**src/rtl/if_id_stage_if.sv**
```systemverilog
// Fetch-side bus of the IF stage: hazard/redirect controls, instruction ROM port
// and the IF/ID register contents presented to decode.
interface if_id_stage_if;
  logic        stop;
  logic        jump;
  logic [31:0] jump_pc;
  logic [31:0] irom_inst;
  logic [31:0] irom_addr;
  logic [31:0] id_pc;
  logic [31:0] id_pc4;
  logic [31:0] id_inst;
  logic        id_have_inst;
  logic [31:0] fetch_cnt;

  // master: the fetch stage itself; slave: hazard unit, EX, ROM and decode
  modport master (
    input  stop, jump, jump_pc, irom_inst,
    output irom_addr, id_pc, id_pc4, id_inst, id_have_inst, fetch_cnt
  );
  modport slave (
    output stop, jump, jump_pc, irom_inst,
    input  irom_addr, id_pc, id_pc4, id_inst, id_have_inst, fetch_cnt
  );
endinterface

```
**src/rtl/if_id_stage.sv**
```systemverilog
// Instruction fetch + IF/ID pipeline register. Owns the PC, honours jump (flush)
// over stop (hold), otherwise advances by one word per cycle.
module if_id_stage #(
  parameter logic [31:0] RESET_PC = 32'h0000_0000
) (
  input  logic          clk,
  input  logic          reset,
  if_id_stage_if.master bus
);

  logic [31:0] pc_q, pc_d;
  logic [31:0] id_pc_q, id_pc_d;
  logic [31:0] id_pc4_q, id_pc4_d;
  logic [31:0] id_inst_q, id_inst_d;
  logic        id_have_q, id_have_d;
  logic [31:0] cnt_q, cnt_d;
  logic [31:0] pc_plus4;

  assign pc_plus4 = pc_q + 32'd4;

  always_comb begin
    pc_d      = pc_q;
    id_pc_d   = id_pc_q;
    id_pc4_d  = id_pc4_q;
    id_inst_d = id_inst_q;
    id_have_d = id_have_q;
    cnt_d     = cnt_q;
    if (bus.jump) begin
      // Redirect squashes the wrong-path fetch; the bubble is not counted
      pc_d      = {bus.jump_pc[31:2], 2'b00};
      id_pc_d   = '0;
      id_pc4_d  = '0;
      id_inst_d = '0;
      id_have_d = 1'b0;
    end else if (!bus.stop) begin
      pc_d      = pc_plus4;
      id_pc_d   = pc_q;
      id_pc4_d  = pc_plus4;
      id_inst_d = bus.irom_inst;
      id_have_d = 1'b1;
      cnt_d     = cnt_q + 32'd1;
    end
  end

  always_ff @(posedge clk or negedge reset) begin
    if (!reset) begin
      pc_q      <= RESET_PC;
      id_pc_q   <= '0;
      id_pc4_q  <= '0;
      id_inst_q <= '0;
      id_have_q <= 1'b0;
      cnt_q     <= '0;
    end else begin
      pc_q      <= pc_d;
      id_pc_q   <= id_pc_d;
      id_pc4_q  <= id_pc4_d;
      id_inst_q <= id_inst_d;
      id_have_q <= id_have_d;
      cnt_q     <= cnt_d;
    end
  end

  assign bus.irom_addr    = pc_q;
  assign bus.id_pc        = id_pc_q;
  assign bus.id_pc4       = id_pc4_q;
  assign bus.id_inst      = id_inst_q;
  assign bus.id_have_inst = id_have_q;
  assign bus.fetch_cnt    = cnt_q;

endmodule

```
**src/flat_wrapper.sv**
```systemverilog
// flat-port wrapper written by rule: the top's interface ports become plain ports
module if_id_stage_flat 
#(
  parameter logic [31:0] RESET_PC = 32'h0000_0000
)
  (clk, reset, bus_stop, bus_jump, bus_jump_pc, bus_irom_inst, bus_irom_addr, bus_id_pc, bus_id_pc4, bus_id_inst, bus_id_have_inst, bus_fetch_cnt);
  if_id_stage_if bus_i ();
  input  logic clk;
  input  logic reset;
  input wire logic [$bits(bus_i.stop)-1:0] bus_stop;
  input wire logic [$bits(bus_i.jump)-1:0] bus_jump;
  input wire logic [$bits(bus_i.jump_pc)-1:0] bus_jump_pc;
  input wire logic [$bits(bus_i.irom_inst)-1:0] bus_irom_inst;
  output wire logic [$bits(bus_i.irom_addr)-1:0] bus_irom_addr;
  output wire logic [$bits(bus_i.id_pc)-1:0] bus_id_pc;
  output wire logic [$bits(bus_i.id_pc4)-1:0] bus_id_pc4;
  output wire logic [$bits(bus_i.id_inst)-1:0] bus_id_inst;
  output wire logic [$bits(bus_i.id_have_inst)-1:0] bus_id_have_inst;
  output wire logic [$bits(bus_i.fetch_cnt)-1:0] bus_fetch_cnt;
  assign bus_i.stop = bus_stop;
  assign bus_i.jump = bus_jump;
  assign bus_i.jump_pc = bus_jump_pc;
  assign bus_i.irom_inst = bus_irom_inst;
  assign bus_irom_addr = bus_i.irom_addr;
  assign bus_id_pc = bus_i.id_pc;
  assign bus_id_pc4 = bus_i.id_pc4;
  assign bus_id_inst = bus_i.id_inst;
  assign bus_id_have_inst = bus_i.id_have_inst;
  assign bus_fetch_cnt = bus_i.fetch_cnt;
  if_id_stage #(.RESET_PC(RESET_PC)) u_core (.clk(clk), .reset(reset), .bus(bus_i));
endmodule
```
**config.mk**
```make
export PLATFORM = ihp-sg13g2
export DESIGN_NAME = if_id_stage_flat
export DESIGN_NICKNAME = d
export VERILOG_FILES = /design/src/rtl/if_id_stage_if.sv /design/src/rtl/if_id_stage.sv /design/src/flat_wrapper.sv
export SDC_FILE = /design/constraint.sdc
export NUM_CORES = 1
export LEC_CHECK = 0
export ABC_CLOCK_PERIOD_IN_PS = 3600
export CORE_MARGIN = 24
export CORE_UTILIZATION = 60
export CTS_BUF_LIST = sg13g2_buf_16
export DETAILED_ROUTE_END_ITERATION = 6
export DONT_BUFFER_PORTS = 1
export PLACE_DENSITY = 0.8
export SLEW_MARGIN = 20
export SYNTH_ARGS = -nofsm -noshare
export SYNTH_HDL_FRONTEND = slang
export SYNTH_SLANG_ARGS = --single-unit
export TNS_END_PERCENT = 1
```
**constraint.sdc**
```tcl
create_clock -name clk -period 3.6 [get_ports clk]
set_clock_uncertainty 0.1 [all_clocks]
set_input_delay 0.18 -clock clk [delete_from_list [all_inputs] [get_ports clk]]
set_output_delay 0.18 -clock clk [all_outputs]
set_load 0.02 [all_outputs]
```
**Yosys cells after proc, flatten, opt, wreduce, memory -nomap -nowiden**

Index checks and enable logic that the tools add are counted.

- Bits in registers: 161
- Word-level logic and storage cells: 21
- Input bits: 68
- Output and inout port bits: 161

- Eq/ne operators: 1
- Add/sub/neg operators: 2
- Reduce and logical (&&, ||, !) cells: 1
- Bitwise operators: 2
- Mux-type cells: 9

Operators with widths:

| kind | number |
|---|---|
| $mux W32 | 7 |
| $add A32 B1 Y32 const B | 1 |
| $add A32 B3 Y32 const B | 1 |
| $mux W1 | 2 |
| $ne A2 B1 Y1 const B | 1 |
| $not A1 Y1 | 2 |
| $reduce_and A2 Y1 | 1 |

**Depth between registers and ports, before layout**

Gate-level depths: netlist (run 1).

- Depth after elaboration: 3
- Mapped depth: 9
- Depth with buffers taken out: 5

**Least setup slack after synthesis (run 1)**

No wires, ideal clock.

- Path type: register to register
- From: register u_core.cnt_q[5], in the netlist u_core.bus.fetch_cnt[5]
- To: register u_core.cnt_q[31], in the netlist u_core.bus.fetch_cnt[31]
- Path slack: 2.142 ns
- Data required time: 3.376 ns
- Buffers on the path: 0
- Stages on the path, launching flop included: 6
- Arrival: 1.234 ns
- Period minus slack after synthesis: 1.458 ns
- Setup time: 0.124 ns
- Cells stage by stage: dfrbpq_1 -> nand4_1 -> or4_2 -> nor4_2 -> nand4_1 -> xnor2_1

- Word-level cells in the longest chain between the ends: 1

Ends and longest elaborated chain:

| what | line | text |
|---|---|---|
| from (decl) | if_id_stage.sv:16 | `logic [31:0] cnt_q, cnt_d;` |
| from (signal assigned) | if_id_stage.sv:59 | `cnt_q <= cnt_d;` |
| $add A32 B1 Y32 | if_id_stage.sv:41 | `cnt_d = cnt_q + 32'd1;` |

Every way passes these cells.
A chain may end at the register's enable or synchronous reset.

**Worst setup path in the final report (run 1)**

- From: register u_core.pc_q[16], in the netlist u_core.bus.irom_addr[16]
- To: register u_core.pc_q[30], in the netlist u_core.bus.irom_addr[30]

- Word-level cells in the longest chain between the ends: 3

Ends and longest elaborated chain:

| what | line | text |
|---|---|---|
| from (decl) | if_id_stage.sv:11 | `logic [31:0] pc_q, pc_d;` |
| from (signal assigned) | if_id_stage.sv:54 | `pc_q <= pc_d;` |
| $add A32 B3 Y32 | if_id_stage.sv:19 | `assign pc_plus4 = pc_q + 32'd4;` |
| $mux W32 | if_id_stage.sv:35 | `end else if (!bus.stop) begin` |
| $mux W32 | if_id_stage.sv:28 | `if (bus.jump) begin` |

Every way passes these cells. The select of a mux whose other input is x is not followed.

==> results of run 1 <==
power by group:
part,switching [mW],total (mW),internal (mW)
logic,0.151,0.293,0.142
registers,0.193,2.70,2.50
clock network,0.716,2.69,1.97
total,1.06,5.68,4.62
layer usage:
metal   up-vias  routed length, um
Metal5        -                 35
Metal4        8               2000
Metal3      327              16100
Metal2     3310              19500
Metal1     3056                  -
kinds of logic (layout without fill, tap and decap cells):
kind of cell / count (synthesis) / count (layout) / share of synthesized area, %
xor gates and xnor gates: 82 / 82 / 8.73
other: 1 / 2 / 0.0532
muxes: 1 / 1 / 0.133
buffers and inverters: 90 / 240 / 5.73
DFF: 156 / 156 / 56.0
and+or+nand+nor: 331 / 331 / 20.3
AOI/OAI and AO/OA: 133 / 133 / 9.06
stage by stage:
stage	hold slack, ns	util (%)	std cells	cell area, um2	power [mW]
2_1_floorplan	0.177	-	795	13600	2.82
4_1_cts	0.00126	76.7	898	17000	5.66
5_1_grt	0.00684	78.3	945	17400	5.80
3_3_place_gp	0.183	59.0	741	13100	2.85
3_5_place_dp	0.184	59.0	741	13100	2.86
6_report	-0.0755	78.3	945	17400	5.68
layout by cell type (no fill, tap or decap), types with 5 or more instances in the layout:
cell	n
nand2_1	186
dfrbpq_1	156
dlygate4sd3_1	104
a21oi_1	86
buf_1	72
xnor2_1	67
buf_16	49
o21ai_1	41
nor2_1	36
nor3_1	33
nand4_1	19
nand3_1	17
inv_1	15
xor2_1	15
nor4_1	10
and4_1	5
and2_1	5
worst paths after layout:
| kind | start | end | slack [ns] | cells after the start |
|---|---|---|---|---|
| hold reg to reg | u_core.bus.fetch_cnt[31] | u_core.bus.fetch_cnt[31] | 0.26 | 1 |
| hold / removal | reset | u_core.bus.id_pc4[10] | -0.08 | 0 |
| setup / recovery | u_core.bus.irom_addr[16] | u_core.bus.irom_addr[30] | 1.17 | 8 |
| setup reg to reg | u_core.bus.irom_addr[16] | u_core.bus.irom_addr[30] | 1.17 | 8 |
| max in group asynchronous | reset | u_core.bus.fetch_cnt[12] | 2.12 | 5 |
| min in group clk | bus_stop | u_core.bus.id_pc[8] | 0 | 2 |
layout make-up:
class,instances,area (um2),area share (%)
inverters,11,59.9,0.344
clock inverters,4,21.8,0.125
repair buffers,176,2220,12.8
multi-input cells,547,5210,29.9
flip-flops and latches,156,7640,43.9
tie cells,2,14.5,0.0835
clock buffers,49,2220,12.8
critical path, stage by stage (launching register included):
cell and delay (ns):
dfrbpq_1 0.33, and4_1 0.33, nand4_1 0.26, buf_1 0.20
buf_1 0.17, nor4_1 0.24, xnor2_1 0.15, o21ai_1 0.13
dlygate4sd3_1 0.41
flip-flops by register name, indices dropped and copies added (netlist names):
name and cells:
u_core.bus.id_have_inst 1, u_core.bus.fetch_cnt 32, u_core.bus.irom_addr 30, u_core.bus.id_pc4 31
u_core.bus.id_pc 30, u_core.bus.id_inst 32
repair_timing:
item | 4_1_cts | 5_1_grt
setup endpoints to repair | 0 | 0
hold buffers | 104 | 0
endpoints found under the hold margin | 193 | 0
setup buffers | 0 | 0
==> results.ini, run 1 <==
[sta]
drv_fanout=1
final.setup.worst_slack_ns=1.17
fmax_mhz=412
period_minus_slack_ns=2.43
setup_violations=0
slew_headroom_pct=78.1
timing.hold.ws_ns=-0.0755
fin_crit_sh_pct=67.5
tightest_slew_ns=0.550
setup_tns_ns=0
hold_viol=54
drv_slew=0
rsz0062_at_grt=false

[synthesis]
netlist-cell-type-count=31
syn_area_mm2=0.0136
yosysTopAreaCellShare_pct=56.0
ys_ff_latch=156
synth_ff_type=dfrbpq_1
postSynthAreaPerCell_um2=17.2
yosys-top-cells-area=dfrbpq_1, nand2_1, xnor2_1
synth_top_cell_by_area=dfrbpq_1
seq_area_frac_synth_pct=56.0
netlist_top_cells_count=nand2_1, dfrbpq_1, a21oi_1, xnor2_1, buf_1
ys_warn_count=1
syn_inst=794
synth_most_common_cell=nand2_1

[cts]
clk-insertion-delay-late_ns=0.29
cts.sinks=156
cts_tree=done
h-tree-depth=5
clkTransAtPathRegs_ns=0.02
numCtsBuffers=49
cts_root_buf=buf_16
clk_path_buf_depth=3
ctsResizeCount=0

[global_route]
metal3_usage_pct=17.4
antenna_found_initial=0
metal2_usage_pct=30.3
grt_pass1_vias=6275
grt_max_degree=129
top_usage_layer=Metal2
gr-usage-all-layers_pct=11.6
grt_pass1_wl_um=51100
grt.metal4_usage_pct=0.237
grt-ovfl-total=0

[placed_design]
gp_congestion=0.580
dpl.hpwl_um=20600
port-buffer-count=0
place_ws_ns=1.69

[die]
rows=39
ios=229
die_h_um=199
dieArea_mm2=0.0395
core_mm2=0.0222
initial_utilization_pct=61.4
die_x_um=199
nWellTaps=0

[setup_path]
worstPathMaxFanout=8
required_ns=3.67
critPathKind=register to register
endpoint_kind=register
critPathLaunchType=register
worst-endpoint-arrival_ns=2.50

[routing]
routed_wl_um=37700
drc=0
vias_per_cell=7.09
vias=6701
drtAntennaViolNets=0
first_pass_iters=5
wl_per_cell_um=39.9
drt_iter0_markers=582

[run_status]
outcome=finished, violations left
violations=hold timing, fanout limit

[flow_run]
drv_cap=0

[cells_and_area]
final_layout_size_suffix_gt1_share_pct=5.82
syn_to_final_growth_pct=27.5
fill_cells=764
fin_nets=1011
diodes=0

[power]
ir_drop_uv=6360
pwr_density_cell_mw_per_mm2=327
p_leak_nw=477

[worst_hold_path]
hold_path_class=primary input to asynchronous set/reset pin

(Power assumes the default switching activity.)
==> inputs of run 2 (changes only) <==
Settings changed: ABC_CLOCK_PERIOD_IN_PS 3600 to 2000, CORE_UTILIZATION 60 to 56, PLACE_DENSITY 0.8 to 0.78.
Clock period 3.6 ns to 2 ns, I/O delays scaled along.
==> run 2 against run 1 <==
- the flow still finishes with violations (hold timing, fanout limit)
- maximum frequency increased by 30%
- first-iteration DRC count increased by 32%
- total power rose by 82%
- largest power group is now the clock network
- critical path depth unchanged
==> results.ini, run 2 (synthesized netlist as in run 1, its figures left out) <==
[die]
ios=229
rows=40
initial_utilization_pct=57.8
nWellTaps=0
core_mm2=0.0236
dieArea_mm2=0.0416
die_x_um=204
die_h_um=204

[placed_design]
dpl.hpwl_um=21300
port-buffer-count=0
place_ws_ns=0.324
place_area_mm2=0.0133
gp_congestion=0.595

[routing]
vias=6951
wl_per_cell_um=38.7
drtAntennaViolNets=0
drc=0
first_pass_iters=5
drt_iter0_markers=768
routed_wl_um=38900
vias_per_cell=6.93

[worst_hold_path]
hold_path_class=primary input to asynchronous set/reset pin

[global_route]
grt_pass1_wl_um=52600
grt-ovfl-total=0
antenna_found_initial=0
grt_pass1_vias=6506
gr-usage-all-layers_pct=11.2
grt_max_degree=157

[cts]
clk_path_buf_depth=3
cts_root_buf=buf_16
cts.sinks=156
clkTransAtPathRegs_ns=0.02
h-tree-depth=5
cts_tree=done
numCtsBuffers=49
clk-insertion-delay-late_ns=0.29

[sta]
fmax_mhz=536
rsz0062_at_grt=false
final.setup.worst_slack_ns=0.135
hold_viol=88
slew_headroom_pct=68.3
drv_slew=0
fin_crit_sh_pct=93.3
setup_tns_ns=0
tightest_slew_ns=0.795
period_minus_slack_ns=1.87
timing.hold.ws_ns=-0.141
setup_violations=0
drv_fanout=5

[cells_and_area]
syn_to_final_growth_pct=36.4
diodes=0
final_layout_size_suffix_gt1_share_pct=6.98
final_cell_mix=nand2_1, dlygate4sd3_1, dfrbpq_1
final_common_cell=nand2_1
final_area_mm2=0.0186
utilization_pct=78.8
fin_nets=1069

[setup_path]
endpoint_kind=register
worstPathMaxFanout=7
max_stage_delay_ns=0.39
required_ns=2.07
worst-endpoint-arrival_ns=1.94
critical-path-slowest-cell=dlygate4sd3_1
critPathKind=register to register
path_cells=buf_2, and4_1, nand4_1, buf_1, nor3_1, xnor2_1, o21ai_1, dlygate4sd3_1
critPathLaunchType=register

[power]
pwr_density_cell_mw_per_mm2=555
fin_total_pwr_mw=10.3
p_leak_nw=517
ir_drop_uv=6470

[run_status]
outcome=finished, violations left
violations=hold timing, fanout limit

[flow_run]
drv_cap=0

## run 2: cell types whose count changed in the layout (fill, tap and decap cells not counted), sizes merged
cell	change
buf	-21
dlygate4sd3	+79
## run 2: cell type report
| cell class | count | area [um2] |
|---|---|---|
| inverter | 11 | 59.9 |
| clock inverter | 4 | 21.8 |
| timing repair buffer | 234 | 3420 |
| sequential | 156 | 7640 |
| tie | 2 | 14.5 |
| clock buffer | 49 | 2220 |
| multi-input combinational | 547 | 5210 |
| fill | 783 | 4990 |
## run 2: repair_timing
item	4_1_cts	5_1_grt
resized for setup	0	10
hold buffers	164	20
setup buffers	0	4
endpoints found under the hold margin	221	66
setup endpoints to repair	0	7
## run 2: where the power goes
part           internal [mW]  switching, mW
Combinational          0.361          0.317
Clock                   3.55           1.30
Sequential              4.51          0.287
Total                   8.42           1.90
## run 2: stage by stage
stage,hold WS (ns),instances
after floorplan,0.0970,795
after global placement,0.104,762
after detailed placement,0.105,762
after CTS,-0.129,979
after global routing,-0.0267,1003
final,-0.141,1003
## run 2: metal layers
layer	vias to the layer above	wire length [um]	track usage (%)	share of wire (%)
Metal3	374	16400	16.5	42
Metal1	3174	-	-	-
Metal5	-	1	0	0.0026
Metal2	3401	20000	29.2	52
Metal4	2	2420	0.812	6.2
## run 2: critical path: cells and delay by family, from the launching register on
family                 cells  cell delay (ns)
buffers and inverters      3             0.74
AO/OA/AOI/OAI              1             0.11
AND/OR/NAND/NOR            3             0.50
XOR/XNOR                   1             0.10
flip-flops                 1             0.19
## run 2: path summary, 6_finish.rpt
path,depth (start not counted),to,start,slack [ns]
setup / recovery,8,u_core.bus.irom_addr[24],u_core.bus.irom_addr[10],0.13
hold / removal,0,u_core.bus.id_pc[14],reset,-0.14
setup reg to reg,8,u_core.bus.irom_addr[24],u_core.bus.irom_addr[10],0.13
hold reg to reg,1,u_core.bus.fetch_cnt[21],u_core.bus.fetch_cnt[21],0.27
max in group asynchronous,1,u_core.bus.id_inst[19],reset,1.08
min in group clk,2,u_core.bus.id_pc[25],bus_stop,-0.08
